File: src/rtl/spi_master_arb.sv
// Two-requester SPI mode-0 master: arbitrates req[1:0], shifts one DATA_W frame MSB first, returns the captured word.
// Define SPI_ARB_RR_EN for round-robin arbitration; otherwise requester 0 has fixed priority.
module spi_master_arb #(
   parameter int DATA_W = 8,
   parameter int CLKDIV = 2
) (
   input  logic              sclk,
   input  logic              i_reset_n,
   input  logic [1:0]        req,
   input  logic [DATA_W-1:0] wdata0,
   input  logic [DATA_W-1:0] wdata1,
   output logic [1:0]        gnt,
   output logic              rsp_valid,
   output logic [DATA_W-1:0] rsp_data,
   output logic              rsp_id,
   output logic              busy,
   output logic              cs,
   output logic              spi_sck,
   output logic              mosi,
   input  logic              miso
);

   localparam int DIV_W = (CLKDIV > 1) ? $clog2(CLKDIV) : 1;
   localparam int BIT_W = $clog2(DATA_W);
   localparam logic [DIV_W-1:0] DIV_LAST = DIV_W'(CLKDIV - 1);
   localparam logic [BIT_W-1:0] BIT_LAST = BIT_W'(DATA_W - 1);

   typedef enum logic [1:0] {
      S_IDLE  = 2'd0,
      S_SHIFT = 2'd1,
      S_DONE  = 2'd2
   } state_t;

   state_t              r_state;
   logic [1:0]          r_gnt;
   logic                r_rsp_valid;
   logic [DATA_W-1:0]   r_rsp_data;
   logic                r_rsp_id;
   logic                r_busy;
   logic                r_cs;
   logic                r_sck;
   logic [DATA_W-1:0]   r_tx;
   logic [DATA_W-1:0]   r_rx;
   logic [DIV_W-1:0]    r_div;
   logic [BIT_W-1:0]    r_bit;
   logic                r_owner;

   state_t              w_state_nx;
   logic [1:0]          w_gnt_nx;
   logic                w_rsp_valid_nx;
   logic [DATA_W-1:0]   w_rsp_data_nx;
   logic                w_rsp_id_nx;
   logic                w_busy_nx;
   logic                w_cs_nx;
   logic                w_sck_nx;
   logic [DATA_W-1:0]   w_tx_nx;
   logic [DATA_W-1:0]   w_rx_nx;
   logic [DIV_W-1:0]    w_div_nx;
   logic [BIT_W-1:0]    w_bit_nx;
   logic                w_owner_nx;
   logic                w_pick;
   logic [DATA_W-1:0]   w_word;

`ifdef SPI_ARB_RR_EN
   logic                r_prio;
   logic                w_prio_nx;
`endif

   // Requester selection; only consulted while IDLE.
   always_comb begin
      w_pick = 1'b0;
`ifdef SPI_ARB_RR_EN
      if (req == 2'b11) begin
         w_pick = r_prio;
      end else begin
         w_pick = ~req[0];
      end
`else
      w_pick = ~req[0];
`endif
      w_word = w_pick ? wdata1 : wdata0;
   end

   // Next-state and next-output logic for the frame FSM.
   always_comb begin
      w_state_nx     = r_state;
      w_gnt_nx       = 2'b00;
      w_rsp_valid_nx = 1'b0;
      w_rsp_data_nx  = r_rsp_data;
      w_rsp_id_nx    = r_rsp_id;
      w_busy_nx      = r_busy;
      w_cs_nx        = r_cs;
      w_sck_nx       = r_sck;
      w_tx_nx        = r_tx;
      w_rx_nx        = r_rx;
      w_div_nx       = r_div;
      w_bit_nx       = r_bit;
      w_owner_nx     = r_owner;
`ifdef SPI_ARB_RR_EN
      w_prio_nx      = r_prio;
`endif
      case (r_state)
         S_IDLE: begin
            w_busy_nx = 1'b0;
            w_cs_nx   = 1'b1;
            w_sck_nx  = 1'b0;
            if (req != 2'b00) begin
               w_state_nx = S_SHIFT;
               w_gnt_nx   = w_pick ? 2'b10 : 2'b01;
               w_owner_nx = w_pick;
               w_tx_nx    = w_word;
               w_rx_nx    = {DATA_W{1'b0}};
               w_div_nx   = {DIV_W{1'b0}};
               w_bit_nx   = {BIT_W{1'b0}};
               w_busy_nx  = 1'b1;
               w_cs_nx    = 1'b0;
`ifdef SPI_ARB_RR_EN
               w_prio_nx  = ~w_pick;
`endif
            end else begin
               w_state_nx = S_IDLE;
            end
         end
         S_SHIFT: begin
            if (r_div == DIV_LAST) begin
               w_div_nx = {DIV_W{1'b0}};
               if (!r_sck) begin
                  // Rising spi_sck edge: capture miso.
                  w_sck_nx = 1'b1;
                  w_rx_nx  = {r_rx[DATA_W-2:0], miso};
               end else begin
                  w_sck_nx = 1'b0;
                  if (r_bit == BIT_LAST) begin
                     w_state_nx     = S_DONE;
                     w_cs_nx        = 1'b1;
                     w_rsp_valid_nx = 1'b1;
                     w_rsp_data_nx  = r_rx;
                     w_rsp_id_nx    = r_owner;
                     w_tx_nx        = {DATA_W{1'b0}};
                  end else begin
                     w_bit_nx = r_bit + BIT_W'(1);
                     w_tx_nx  = {r_tx[DATA_W-2:0], 1'b0};
                  end
               end
            end else begin
               w_div_nx = r_div + DIV_W'(1);
            end
         end
         S_DONE: begin
            w_state_nx = S_IDLE;
            w_busy_nx  = 1'b0;
            w_cs_nx    = 1'b1;
            w_sck_nx   = 1'b0;
         end
         default: begin
            w_state_nx = S_IDLE;
            w_busy_nx  = 1'b0;
            w_cs_nx    = 1'b1;
            w_sck_nx   = 1'b0;
         end
      endcase
   end

   // State and output registers; reset aborts any frame in flight.
   always_ff @(posedge sclk or negedge i_reset_n) begin
      if (!i_reset_n) begin
         r_state     <= S_IDLE;
         r_gnt       <= 2'b00;
         r_rsp_valid <= 1'b0;
         r_rsp_data  <= {DATA_W{1'b0}};
         r_rsp_id    <= 1'b0;
         r_busy      <= 1'b0;
         r_cs        <= 1'b1;
         r_sck       <= 1'b0;
         r_tx        <= {DATA_W{1'b0}};
         r_rx        <= {DATA_W{1'b0}};
         r_div       <= {DIV_W{1'b0}};
         r_bit       <= {BIT_W{1'b0}};
         r_owner     <= 1'b0;
`ifdef SPI_ARB_RR_EN
         r_prio      <= 1'b0;
`endif
      end else begin
         r_state     <= w_state_nx;
         r_gnt       <= w_gnt_nx;
         r_rsp_valid <= w_rsp_valid_nx;
         r_rsp_data  <= w_rsp_data_nx;
         r_rsp_id    <= w_rsp_id_nx;
         r_busy      <= w_busy_nx;
         r_cs        <= w_cs_nx;
         r_sck       <= w_sck_nx;
         r_tx        <= w_tx_nx;
         r_rx        <= w_rx_nx;
         r_div       <= w_div_nx;
         r_bit       <= w_bit_nx;
         r_owner     <= w_owner_nx;
`ifdef SPI_ARB_RR_EN
         r_prio      <= w_prio_nx;
`endif
      end
   end

   assign gnt       = r_gnt;
   assign rsp_valid = r_rsp_valid;
   assign rsp_data  = r_rsp_data;
   assign rsp_id    = r_rsp_id;
   assign busy      = r_busy;
   assign cs        = r_cs;
   assign spi_sck   = r_sck;
   assign mosi      = r_tx[DATA_W-1];

endmodule

File: config.mk
export PLATFORM = asap7
export DESIGN_NAME = spi_master_arb
export DESIGN_NICKNAME = d
export VERILOG_FILES = /design/src/rtl/spi_master_arb.sv
export SDC_FILE = /design/constraint.sdc
export NUM_CORES = 1
export LEC_CHECK = 0
export BUFFER_PORTS_ARGS = -buffer_cell BUFx4_ASAP7_75t_R
export CORE_UTILIZATION = 50
export CORNER = WC
export DETAILED_ROUTE_END_ITERATION = 16
export GPL_TIMING_DRIVEN = 0
export PLACE_DENSITY_LB_ADDON = 0.15
export SLEW_MARGIN = 40
export SYNTH_ARGS = -nofsm -noshare
export SYNTH_HDL_FRONTEND = slang
export SYNTH_SLANG_ARGS = --single-unit
File: constraint.sdc
# times in ps, capacitances in fF
create_clock -name sclk -period 357 [get_ports sclk]
set_clock_uncertainty 10 [all_clocks]
set_input_delay 71.4 -clock sclk [delete_from_list [all_inputs] [get_ports sclk]]
set_output_delay 71.4 -clock sclk [all_outputs]
set_load 2 [all_outputs]
==> impl_results.md, run 1 <==
- Chip Width: 9.449 µm
- H-tree Lvls: 2
- FMAX: 2611 MHz
- TritonCTS clock tree: done
- Crit path kind: flop to flop
- Critical Path RT: 396 ps
- Final Setup Violations: 13
- First-pass GRT wire length: 827 µm
- Worst-case clock buffer depth: 2
- Fraction of layout cells with a size suffix above 1: 0.3979
- Power density cells: 14,250 mW/mm²
- # fillers: 280
- Largest delay contributor family on the critical path: simple AND/OR/NAND/NOR gates
- Post-Syn Area per Cell: 0.1525 µm²
- Setup ws final: -25.92 ps
- Top cells by area, synth: DFFASRHQNx1 (52%), AOI21x1 (12%), AND2x2 (6.3%)
- Synthesized flop and latch total: 38
- Root buf cell: BUFx2
- Number of DRC markers in iteration 0: 27
- Highest cell delay on the worst timing path: 109 ps
- Fin nets: 304
- WL M4: 62 µm
- Worst-path cell chain: OR3x1, OR5x2, BUFx6f, AND2x2, AOI21x1
- Top cell type's share of synthesized area: 0.5192
- Row cnt: 27
- Top FF cell, synth: DFFASRHQNx1
- Fin Hold WS: 19.70 ps
- Minimum setup slack among reg-to-reg paths: -26 ps
- LEAKAGE: 406.8 nW
- Fin util: 0.7072
- Floorplan Core Area: 53.93 µm²
- I/O Pins: 37
- Wire per inst: 1.556 µm
- Max-Cap Viols: 0
- Initial Utilization: 0.5145
- Slew headroom: 0.5520
- R2R depth: 5
- IO Port Bufs: 36
- Die ar.: 89.28 µm²
- Sequential-to-total area share from yosys stat: 0.5192
- First drt pass iteration count: 3
- Yosys Warn Count: 1
- Failing checks: setup timing
- Worst IR Drop VDD: 0.003677 V
- Worst r2r src: r_bit[1]
- Vias post-DR: 2,045
- Detailed-route DRC error count: 0
- Largest net degree at the start of global routing: 39
- Cell taking the most area after synthesis: DFFASRHQNx1
- Syn Inst Count: 182
- M3 Wirelength: 257 µm
- Final WL: 526 µm
- Antenna Nets Post-Route: 0
- Cell Area, Synth: 27.75 µm²
- Final number of hold-violating endpoints: 0
- Placer Congestion: 0.5270
- Vert. Die Dim: 9.449 µm
- Slew of the pin with the lowest slew margin: 143.4 ps
- Vias in the first global route: 1,850
- Clock Latency Late Sink: 80 ps
- Antenna diodes: 0
- Synth top cells by count: DFFASRHQNx1 (38), AOI21x1 (29), INVx1 (24), AND2x2 (20), OR4x1 (16)
- Buf/Inv on CP: 1
- Cells after DPL: 309
- Grt ovf: 0
- Area Overhead vs Synth: 37.47%
- Total track usage: 0.07340
- Worst setup SP type: flop
- Dpl hpwl: 337.5 µm
- Status: finished, violations left
- Synth cell types: 20
- Most instantiated library cell after synthesis: DFFASRHQNx1
- CP Capture Type: flop
- Non-Filler Instances: 338
- RR Endpoint: rsp_data[2]
- Sink Count: 38
- Slowest stage cell on the critical path: DFFASRHQNx1
- Sum Neg Setup Slack: -223.3 ps
- Slew Viols, Final: 0
- Place WS: -56.57 ps
- Worst-path fanout max: 5
- Period Utilization, post-route: 1.073
- Min Tclk post-route: 382.9 ps
- Vias per inst: 6.050
- Post-synth ARST share: 1.000
- Top Metal Used: M5
- M2 WL: 183 µm
- RSZ-0062 raised after global routing: yes
- Clk pin slew, worst setup/hold paths: 55 ps
- Worst min path class: input port to asynchronous set/reset pin
- Arr. time, crit path: 421 ps
- Cts bufs inserted: 5
worst max-delay path by stage:
stage / cells past startpoint / start / slack (ps) / endpoint
global route: 5 / r_bit[1] / -30 / rsp_data[2]
global placement: 5 / r_bit[1] / -55 / rsp_data[2]
CTS: 6 / r_bit[0] / -49 / rsp_data[2]
detailed placement: 5 / r_bit[1] / -57 / rsp_data[2]
floorplan: 6 / r_bit[0] / -41 / rsp_data[0]
finish: 5 / r_bit[1] / -26 / rsp_data[2]
cell type report:
cell class / count / area (µm²) / area share
Inverter: 25 / 1.166 / 0.03058
Timing Repair inverter: 1 / 0.05832 / 0.001529
Tap cell: 54 / 1.575 / 0.04128
Timing Repair Buffer: 58 / 5.803 / 0.1521
Clock buffer: 8 / 0.8894 / 0.02332
Buffer: 10 / 0.9623 / 0.02523
Sequential cell: 38 / 14.41 / 0.3777
Multi-Input combinational cell: 106 / 11.62 / 0.3047
Tie cell: 38 / 1.662 / 0.04358
where the power goes:
part           internal [W]  switching (W)  leakage [nW]
clock network     0.0000332      0.0000310          14.6
logic              0.000160       0.000136           306
registers          0.000153      0.0000305          86.5
layout by cell type (no fill, tap or decap), types with 5 or more instances in the layout:
cell / Yosys / final
OA211x2: 8 / 8
AND2x2: 20 / 15
DFFASRHQNx1: 38 / 38
BUFx3: 0 / 8
AO21x1: 6 / 5
INVx1: 24 / 22
TIEHIx1: 1 / 38
OR3x1: 7 / 7
BUFx2: 11 / 22
OR4x1: 16 / 16
BUFx4: 0 / 35
BUFx6f: 2 / 6
AND2x4: 0 / 5
AOI21x1: 29 / 29
OAI21x1: 10 / 10
layer usage:
metal,up-vias,track usage
M7,-,0
M6,0,0
M5,0,0.02900
M4,28,0.03562
M3,126,0.1359
M2,1109,0.1618
M1,782,-
what timing repair did:
item                       CTS  global route
hold buffers                 0             1
gates cloned                 2             2
hold endpoints to repair     0            27
pin swaps                    9            16
setup endpoints to repair   32            29
setup buffers               13             7
resized for setup           22            13
cell families (layout without fill, tap and decap cells):
kind of cell           Yosys count  in the layout  synth area share
AND/OR/NAND/NOR                 49             50            0.1671
XOR/XNOR                         1              1          0.005780
flip-flops                      38             38            0.5192
AO/OA/AOI/OAI                   55             55            0.2265
buffers and inverters           38            102           0.07987
other                            1             38          0.001576
flip-flops by register name (all words and copies together) (netlist names):
register and count:
r_tx 8, rsp_valid 1, spi_sck 1, busy 1
r_owner 1, cs 1, r_div 1, r_bit 3
rsp_data 8, gnt 2, r_rx 8, r_state 2
rsp_id 1
through the flow:
step | power [W] | cell area, µm²
after global routing | 0.0005623 | 38.14
after detailed placement | 0.0004306 | 34.64
after CTS | 0.0005265 | 37.43
after floorplan | 0.0003735 | 29.39
after global placement | 0.0004285 | 34.64
final | 0.0005435 | 38.14
No activity file was read; power rests on OpenSTA's default activity.
==> run 2: changes to the inputs <==
Clock period 357 ps to 340 ps, I/O delays scaled along.
==> run 2 against run 1 <==
Effect of this change:
- combinational power up 3%
- worst hold slack worse by 3.5 ps
- utilization up 0.081 points
- design area up 0.11%
- register-to-register slack worse by 17 ps
- die area unchanged
- largest power group unchanged
- sequential power up 5%
- the flow still finishes with violations (setup timing)
==> impl_results.md, run 2 (same netlist as run 1, synthesis figures left out) <==
- Fin nets: 299 (was 304)
- Slowest stage cell on the critical path: DFFASRHQNx1 (unchanged)
- Min Tclk post-route: 382.5 ps (was 382.9 ps)
- Vias per inst: 6.117 (was 6.050)
- Period Utilization, post-route: 1.125 (was 1.073)
- Antenna Nets Post-Route: 0 (unchanged)
- LEAKAGE: 419.2 nW (was 406.8 nW)
- Dpl hpwl: 349.1 µm (was 337.5 µm)
- Area Overhead vs Synth: 37.62% (was 37.47%)
- Power density cells: 14,780 mW/mm² (was 14,250 mW/mm²)
- Final WL: 521 µm (was 526 µm)
- Clk pin slew, worst setup/hold paths: 58 ps (was 55 ps)
- Clock Latency Late Sink: 80 ps (about the same)
- Slew Viols, Final: 0 (unchanged)
- Chip Width: 9.449 µm (unchanged)
- Fraction of layout cells with a size suffix above 1: 0.3907 (was 0.3979)
- Switch share: 0.3665 (was 0.3631)
- Switching power total: 0.0002068 W (was 0.0001973 W)
- Minimum setup slack among reg-to-reg paths: -43 ps (was -26 ps)
- Internal power: 0.0003571 W (was 0.0003457 W)
- M4 global-route usage: 0.02775 (was 0.03562)
- Root buf cell: BUFx2 (unchanged)
- Worst min path class: input port to asynchronous set/reset pin (unchanged)
- RR Endpoint: rsp_data[1] (was rsp_data[2])
- Slew of the pin with the lowest slew margin: 144.6 ps (was 143.4 ps)
- Sink Count: 38 (unchanged)
- FMAX: 2614 MHz (was 2611 MHz)
- Vias in the first global route: 1,846 (was 1,850)
- R2R depth: 5 (unchanged)
- Flop pwr share: 0.344 (was 0.338)
- First-pass GRT wire length: 835 µm (was 827 µm)
- Floorplan Core Area: 53.93 µm² (unchanged)
- TritonCTS clock tree: done (unchanged)
- First drt pass iteration count: 3 (unchanged)
- Worst-case clock buffer depth: 2 (unchanged)
- Antenna diodes: 0 (unchanged)
- Vert. Die Dim: 9.449 µm (unchanged)
- Final number of hold-violating endpoints: 0 (unchanged)
- Failing checks: setup timing (unchanged)
- Worst r2r src: r_bit[1] (unchanged)
- Busiest grt layer: M2 (unchanged)
- H-tree Lvls: 2 (unchanged)
- Grt ovf: 0 (unchanged)
- Die ar.: 89.28 µm² (unchanged)
- I/O Pins: 37 (unchanged)
- Wire per inst: 1.565 µm (was 1.556 µm)
- Crit path kind: flop to flop (unchanged)
- Cts bufs inserted: 5 (unchanged)
- Worst setup SP type: flop (unchanged)
- Most frequent cells in the layout: DFFASRHQNx1 (38), TIEHIx1 (38), BUFx4 (34) (was DFFASRHQNx1 (38), TIEHIx1 (38), BUFx4 (35))
- Total track usage: 0.07345 (was 0.07340)
- Max-Cap Viols: 0 (unchanged)
- Critical Path RT: 379 ps (was 396 ps)
- Status: finished, violations left (unchanged)
- Placer Congestion: 0.5336 (was 0.5270)
- Initial Utilization: 0.5145 (unchanged)
- M3 global-route usage: 0.1359 (unchanged)
- Detailed-route DRC error count: 0 (unchanged)
- Fin Hold WS: 16.22 ps (was 19.70 ps)
- Setup ws final: -42.51 ps (was -25.92 ps)
- RSZ-0062 raised after global routing: yes (unchanged)
- IO Port Bufs: 36 (unchanged)
- M2 usage: 0.1710 (was 0.1618)
- Number of DRC markers in iteration 0: 39 (was 27)
- Worst IR Drop VDD: 0.003822 V (was 0.003677 V)
- Row cnt: 27 (unchanged)
- Worst-path cell chain: OR3x1, OR5x2, BUFx6f, AND2x4, AOI21x1 (was OR3x1, OR5x2, BUFx6f, AND2x2, AOI21x1)
- Worst-path fanout max: 5 (unchanged)
- Fin util: 0.7080 (was 0.7072)
- Final Setup Violations: 27 (was 13)
- Gate power share: 0.539 (was 0.544)
- Largest net degree at the start of global routing: 39 (unchanged)
- Vias post-DR: 2,037 (was 2,045)
- Arr. time, crit path: 421 ps (about the same)
- Highest cell delay on the worst timing path: 108 ps (was 109 ps)
- Slew headroom: 0.5481 (was 0.5520)
- Clock network fraction of design power: 0.117 (was 0.118)
- CP Capture Type: flop (unchanged)
[run 2: cell types whose count changed in the layout (fill, tap and decap cells not counted), sizes merged]
cell,delta
BUF,-6
INV,+1
[run 2: final cells by class]
cell class,instances,area [µm²]
Tap cell,54,1.575
Fill cell,293,15.75
Timing Repair inverter,1,0.05832
Clock inverter,1,0.07290
Tie cell,38,1.662
Buffer,10,1.371
Multi-Input combinational cell,106,11.87
Clock buffer,7,0.7727
Sequential cell,38,14.41
Timing Repair Buffer,53,5.234
Inverter,25,1.166
[run 2: worst max path at each step]
stage              from           to  slack, ps
3_3_place_gp   r_bit[1]  rsp_data[2]        -72
3_5_place_dp   r_bit[1]  rsp_data[1]        -74
6_report       r_bit[1]  rsp_data[1]        -43
4_1_cts        r_bit[0]  rsp_data[1]        -53
5_1_grt        r_bit[1]  rsp_data[2]        -53
2_1_floorplan  r_bit[0]  rsp_data[0]        -58
[run 2: power groups by stage]
stage | registers [W] | clock network (W) | logic, W
2_1_floorplan | 0.000194 | 0 | 0.000201
3_3_place_gp | 0.000199 | 0 | 0.000254
3_5_place_dp | 0.000199 | 0 | 0.000257
4_1_cts | 0.000192 | 0.0000666 | 0.000283
5_1_grt | 0.000197 | 0.0000704 | 0.000318
6_report | 0.000194 | 0.0000661 | 0.000304
[run 2: layer usage]
metal / vias up / routed length (µm)
M7: - / 0
M6: 0 / 0
M3: 126 / 248
M4: 26 / 57
M5: 0 / 22
M2: 1112 / 192
M1: 773 / -
[run 2: repair_timing]
action,CTS,global route
setup endpoints to repair,37,35
setup buffers,8,5
hold buffers,1,0
resized for setup,19,20
gates cloned,2,3
pin swaps,4,9
endpoints found under the hold margin,37,0
[run 2: worst max-delay path, delay by kind of cell (launching register included)]
kind	cells	cell delay [ps]
AOI/OAI and AO/OA	1	18
buffers and inverters	1	39
DFF	1	108
and+or+nand+nor	3	176
[run 2: metrics by stage]
step / setup WS [ps] / TNS, ps / total power [W] / cells / cell area [µm²]
2_1_floorplan: -57.63 / -914.8 / 0.0003953 / 219 / 29.51
3_3_place_gp: -71.60 / -1465 / 0.0004531 / 309 / 34.76
3_5_place_dp: -73.78 / -1549 / 0.0004563 / 309 / 34.76
4_1_cts: -53.40 / -987.5 / 0.0005421 / 326 / 37.05
5_1_grt: -53.08 / -970.4 / 0.0005855 / 333 / 38.19
6_report: -42.51 / -656.6 / 0.0005643 / 333 / 38.19
==> run 3: changes to the inputs <==
Settings changed: RECOVER_POWER set to 25.
==> run 3 against run 2 <==
Effect of this change:
- the flow still finishes with violations (setup timing)
- setup slack did not move
- cell count did not move
- non-clock buffer count did not move
- clock power barely moved
- design area barely moved
- total power barely moved
==> impl_results.md, run 3 (same netlist as run 1, synthesis figures left out) <==
- Dpl hpwl: 349.1 µm (unchanged)
- Cts bufs inserted: 5 (unchanged)
- Row cnt: 27 (unchanged)
- Root buf cell: BUFx2 (unchanged)
- Power density cells: 14,790 mW/mm² (was 14,780 mW/mm²)
- Vert. Die Dim: 9.449 µm (unchanged)
- Buf/Inv on CP: 1 (unchanged)
- Max-Cap Viols: 0 (unchanged)
- Worst-case clock buffer depth: 2 (unchanged)
- Wire per inst: 1.565 µm (unchanged)
- # fillers: 293 (unchanged)
- Placer Congestion: 0.5336 (unchanged)
- M2 WL: 192 µm (unchanged)
- Fin util: 0.7075 (was 0.7080)
- Gate power share: 0.539 (about the same)
- Chip Width: 9.449 µm (unchanged)
- Initial Utilization: 0.5145 (unchanged)
- Worst min path class: input port to flop (was input port to asynchronous set/reset pin)
- Vias per inst: 6.117 (unchanged)
- Die ar.: 89.28 µm² (unchanged)
- RSZ-0062 raised after global routing: yes (unchanged)
- Area Overhead vs Synth: 37.52% (was 37.62%)
- Total Power: 0.0005642 W (was 0.0005643 W)
- Clock network fraction of design power: 0.117 (about the same)
- Antenna Nets Post-Route: 0 (unchanged)
- Final WL: 521 µm (unchanged)
- Place WS: -73.78 ps (unchanged)
- LEAKAGE: 418.5 nW (was 419.2 nW)
- Largest net degree at the start of global routing: 39 (unchanged)
- Largest delay contributor family on the critical path: simple AND/OR/NAND/NOR gates (unchanged)
- Flop pwr share: 0.344 (about the same)
- Period Utilization, post-route: 1.125 (unchanged)
- Sink Count: 38 (unchanged)
- Final Setup Violations: 27 (unchanged)
- Fin nets: 299 (unchanged)
- Vias post-DR: 2,037 (unchanged)
- Fin Hold WS: 29.11 ps (was 16.22 ps)
- Vias in the first global route: 1,846 (unchanged)
- Switch share: 0.3665 (about the same)
- Slew of the pin with the lowest slew margin: 257.3 ps (was 144.6 ps)
- Switching power total: 0.0002068 W (unchanged)
- FMAX: 2614 MHz (unchanged)
- Minimum setup slack among reg-to-reg paths: -43 ps (about the same)
- Detailed-route DRC error count: 0 (unchanged)
- First-pass GRT wire length: 835 µm (unchanged)
- Internal power: 0.0003570 W (was 0.0003571 W)
- Fraction of layout cells with a size suffix above 1: 0.3907 (unchanged)
- Worst setup SP type: flop (unchanged)
- Critical Path RT: 379 ps (about the same)
- H-tree Lvls: 2 (unchanged)
- Status: finished, violations left (unchanged)
- Grt ovf: 0 (unchanged)
- Clk pin slew, worst setup/hold paths: 53 ps (was 58 ps)
- Min Tclk post-route: 382.5 ps (unchanged)
- M3 Wirelength: 248 µm (unchanged)
- Setup ws final: -42.51 ps (unchanged)
- IO Port Bufs: 36 (unchanged)
- TritonCTS clock tree: done (unchanged)
- Total track usage: 0.07345 (unchanged)
- Highest cell delay on the worst timing path: 108 ps (about the same)
- Failing checks: setup timing (unchanged)
- Floorplan Core Area: 53.93 µm² (unchanged)
- Crit path kind: flop to flop (unchanged)
- Slew Viols, Final: 0 (unchanged)
- Slew headroom: 0.1960 (was 0.5481)
- Clock Latency Late Sink: 80 ps (about the same)
- Worst IR Drop VDD: 0.003823 V (was 0.003822 V)
- First drt pass iteration count: 3 (unchanged)
- WL M4: 57 µm (unchanged)
- I/O Pins: 37 (unchanged)
- Slowest stage cell on the critical path: DFFASRHQNx1 (unchanged)
- Most frequent cells in the layout: DFFASRHQNx1 (38), TIEHIx1 (38), BUFx4 (33) (was DFFASRHQNx1 (38), TIEHIx1 (38), BUFx4 (34))
- Worst-path fanout max: 5 (unchanged)
- Arr. time, crit path: 421 ps (about the same)
- Worst-path cell chain: OR3x1, OR5x2, BUFx6f, AND2x4, AOI21x1 (unchanged)
- Final number of hold-violating endpoints: 0 (unchanged)
- Number of DRC markers in iteration 0: 39 (unchanged)
- CP Capture Type: flop (unchanged)
- Antenna diodes: 0 (unchanged)
[run 3: changes by cell type in the layout (fill, tap and decap cells not counted)]
cell   previous run  this run
BUFx4            34        33
BUFx2            18        19
[run 3: timing repair]
item                                    CTS  global route
setup buffers                             8             5
endpoints found under the setup margin   37            35
endpoints found under the hold margin    37             0
gates resized for setup                  19            20
hold buffers                              1             0
pin swaps                                 4             9
gates cloned                              2             3
[run 3: through the flow]
step                TNS (ps)  cell area (µm²)  std cells
floorplan             -914.8            29.51        219
global placement       -1465            34.76        309
detailed placement     -1549            34.76        309
CTS                   -987.5            37.05        326
global route          -970.4            38.16        333
finish                -656.6            38.16        333
[run 3: cell type report]
class                      instances  area (µm²)  share of cell area
tie                               38       1.662             0.04356
timing repair inverter             1     0.05832            0.001528
tap                               54       1.575             0.04127
clock buffer                       7      0.7727             0.02025
buffer                            10       1.371             0.03592
sequential                        38       14.41              0.3775
clock inverter                     1     0.07290            0.001911
timing repair buffer              53       5.205              0.1364
inverter                          25       1.166             0.03057
multi-input combinational        106       11.87              0.3110
[run 3: final timing paths]
check | cells after the start | endpoint | start
min reg2reg | 1 | r_tx[6] | r_tx[6]
min | 4 | r_rx[0] | miso
max in group asynchronous | 2 | cs | i_reset_n
max | 5 | rsp_data[1] | r_bit[1]
max reg2reg | 5 | rsp_data[1] | r_bit[1]
min in group asynchronous | 2 | rsp_data[7] | i_reset_n
[run 3: worst min-delay path, delay by kind of cell]
family                 cells  cell delay, ps
AO/OA/AOI/OAI              1              11
buffers and inverters      2              45
AND/OR/NAND/NOR            1              24
[run 3: per-layer routing]
metal  vias to the layer above  part of all wire  GRT usage
M7                           -                 0          0
M6                           0                 0          0
M5                           0             0.042    0.02755
M4                          26              0.11    0.02775
M3                         126              0.48     0.1359
M2                        1112              0.37     0.1710
M1                         773                 -          -
[run 3: power by group through the flow]
stage | Clock, W | Sequential, W | Combinational (W)
after floorplan | 0 | 0.000194 | 0.000201
after global placement | 0 | 0.000199 | 0.000254
after detailed placement | 0 | 0.000199 | 0.000257
after CTS | 0.0000666 | 0.000192 | 0.000283
after global routing | 0.0000704 | 0.000197 | 0.000318
final | 0.0000661 | 0.000194 | 0.000304
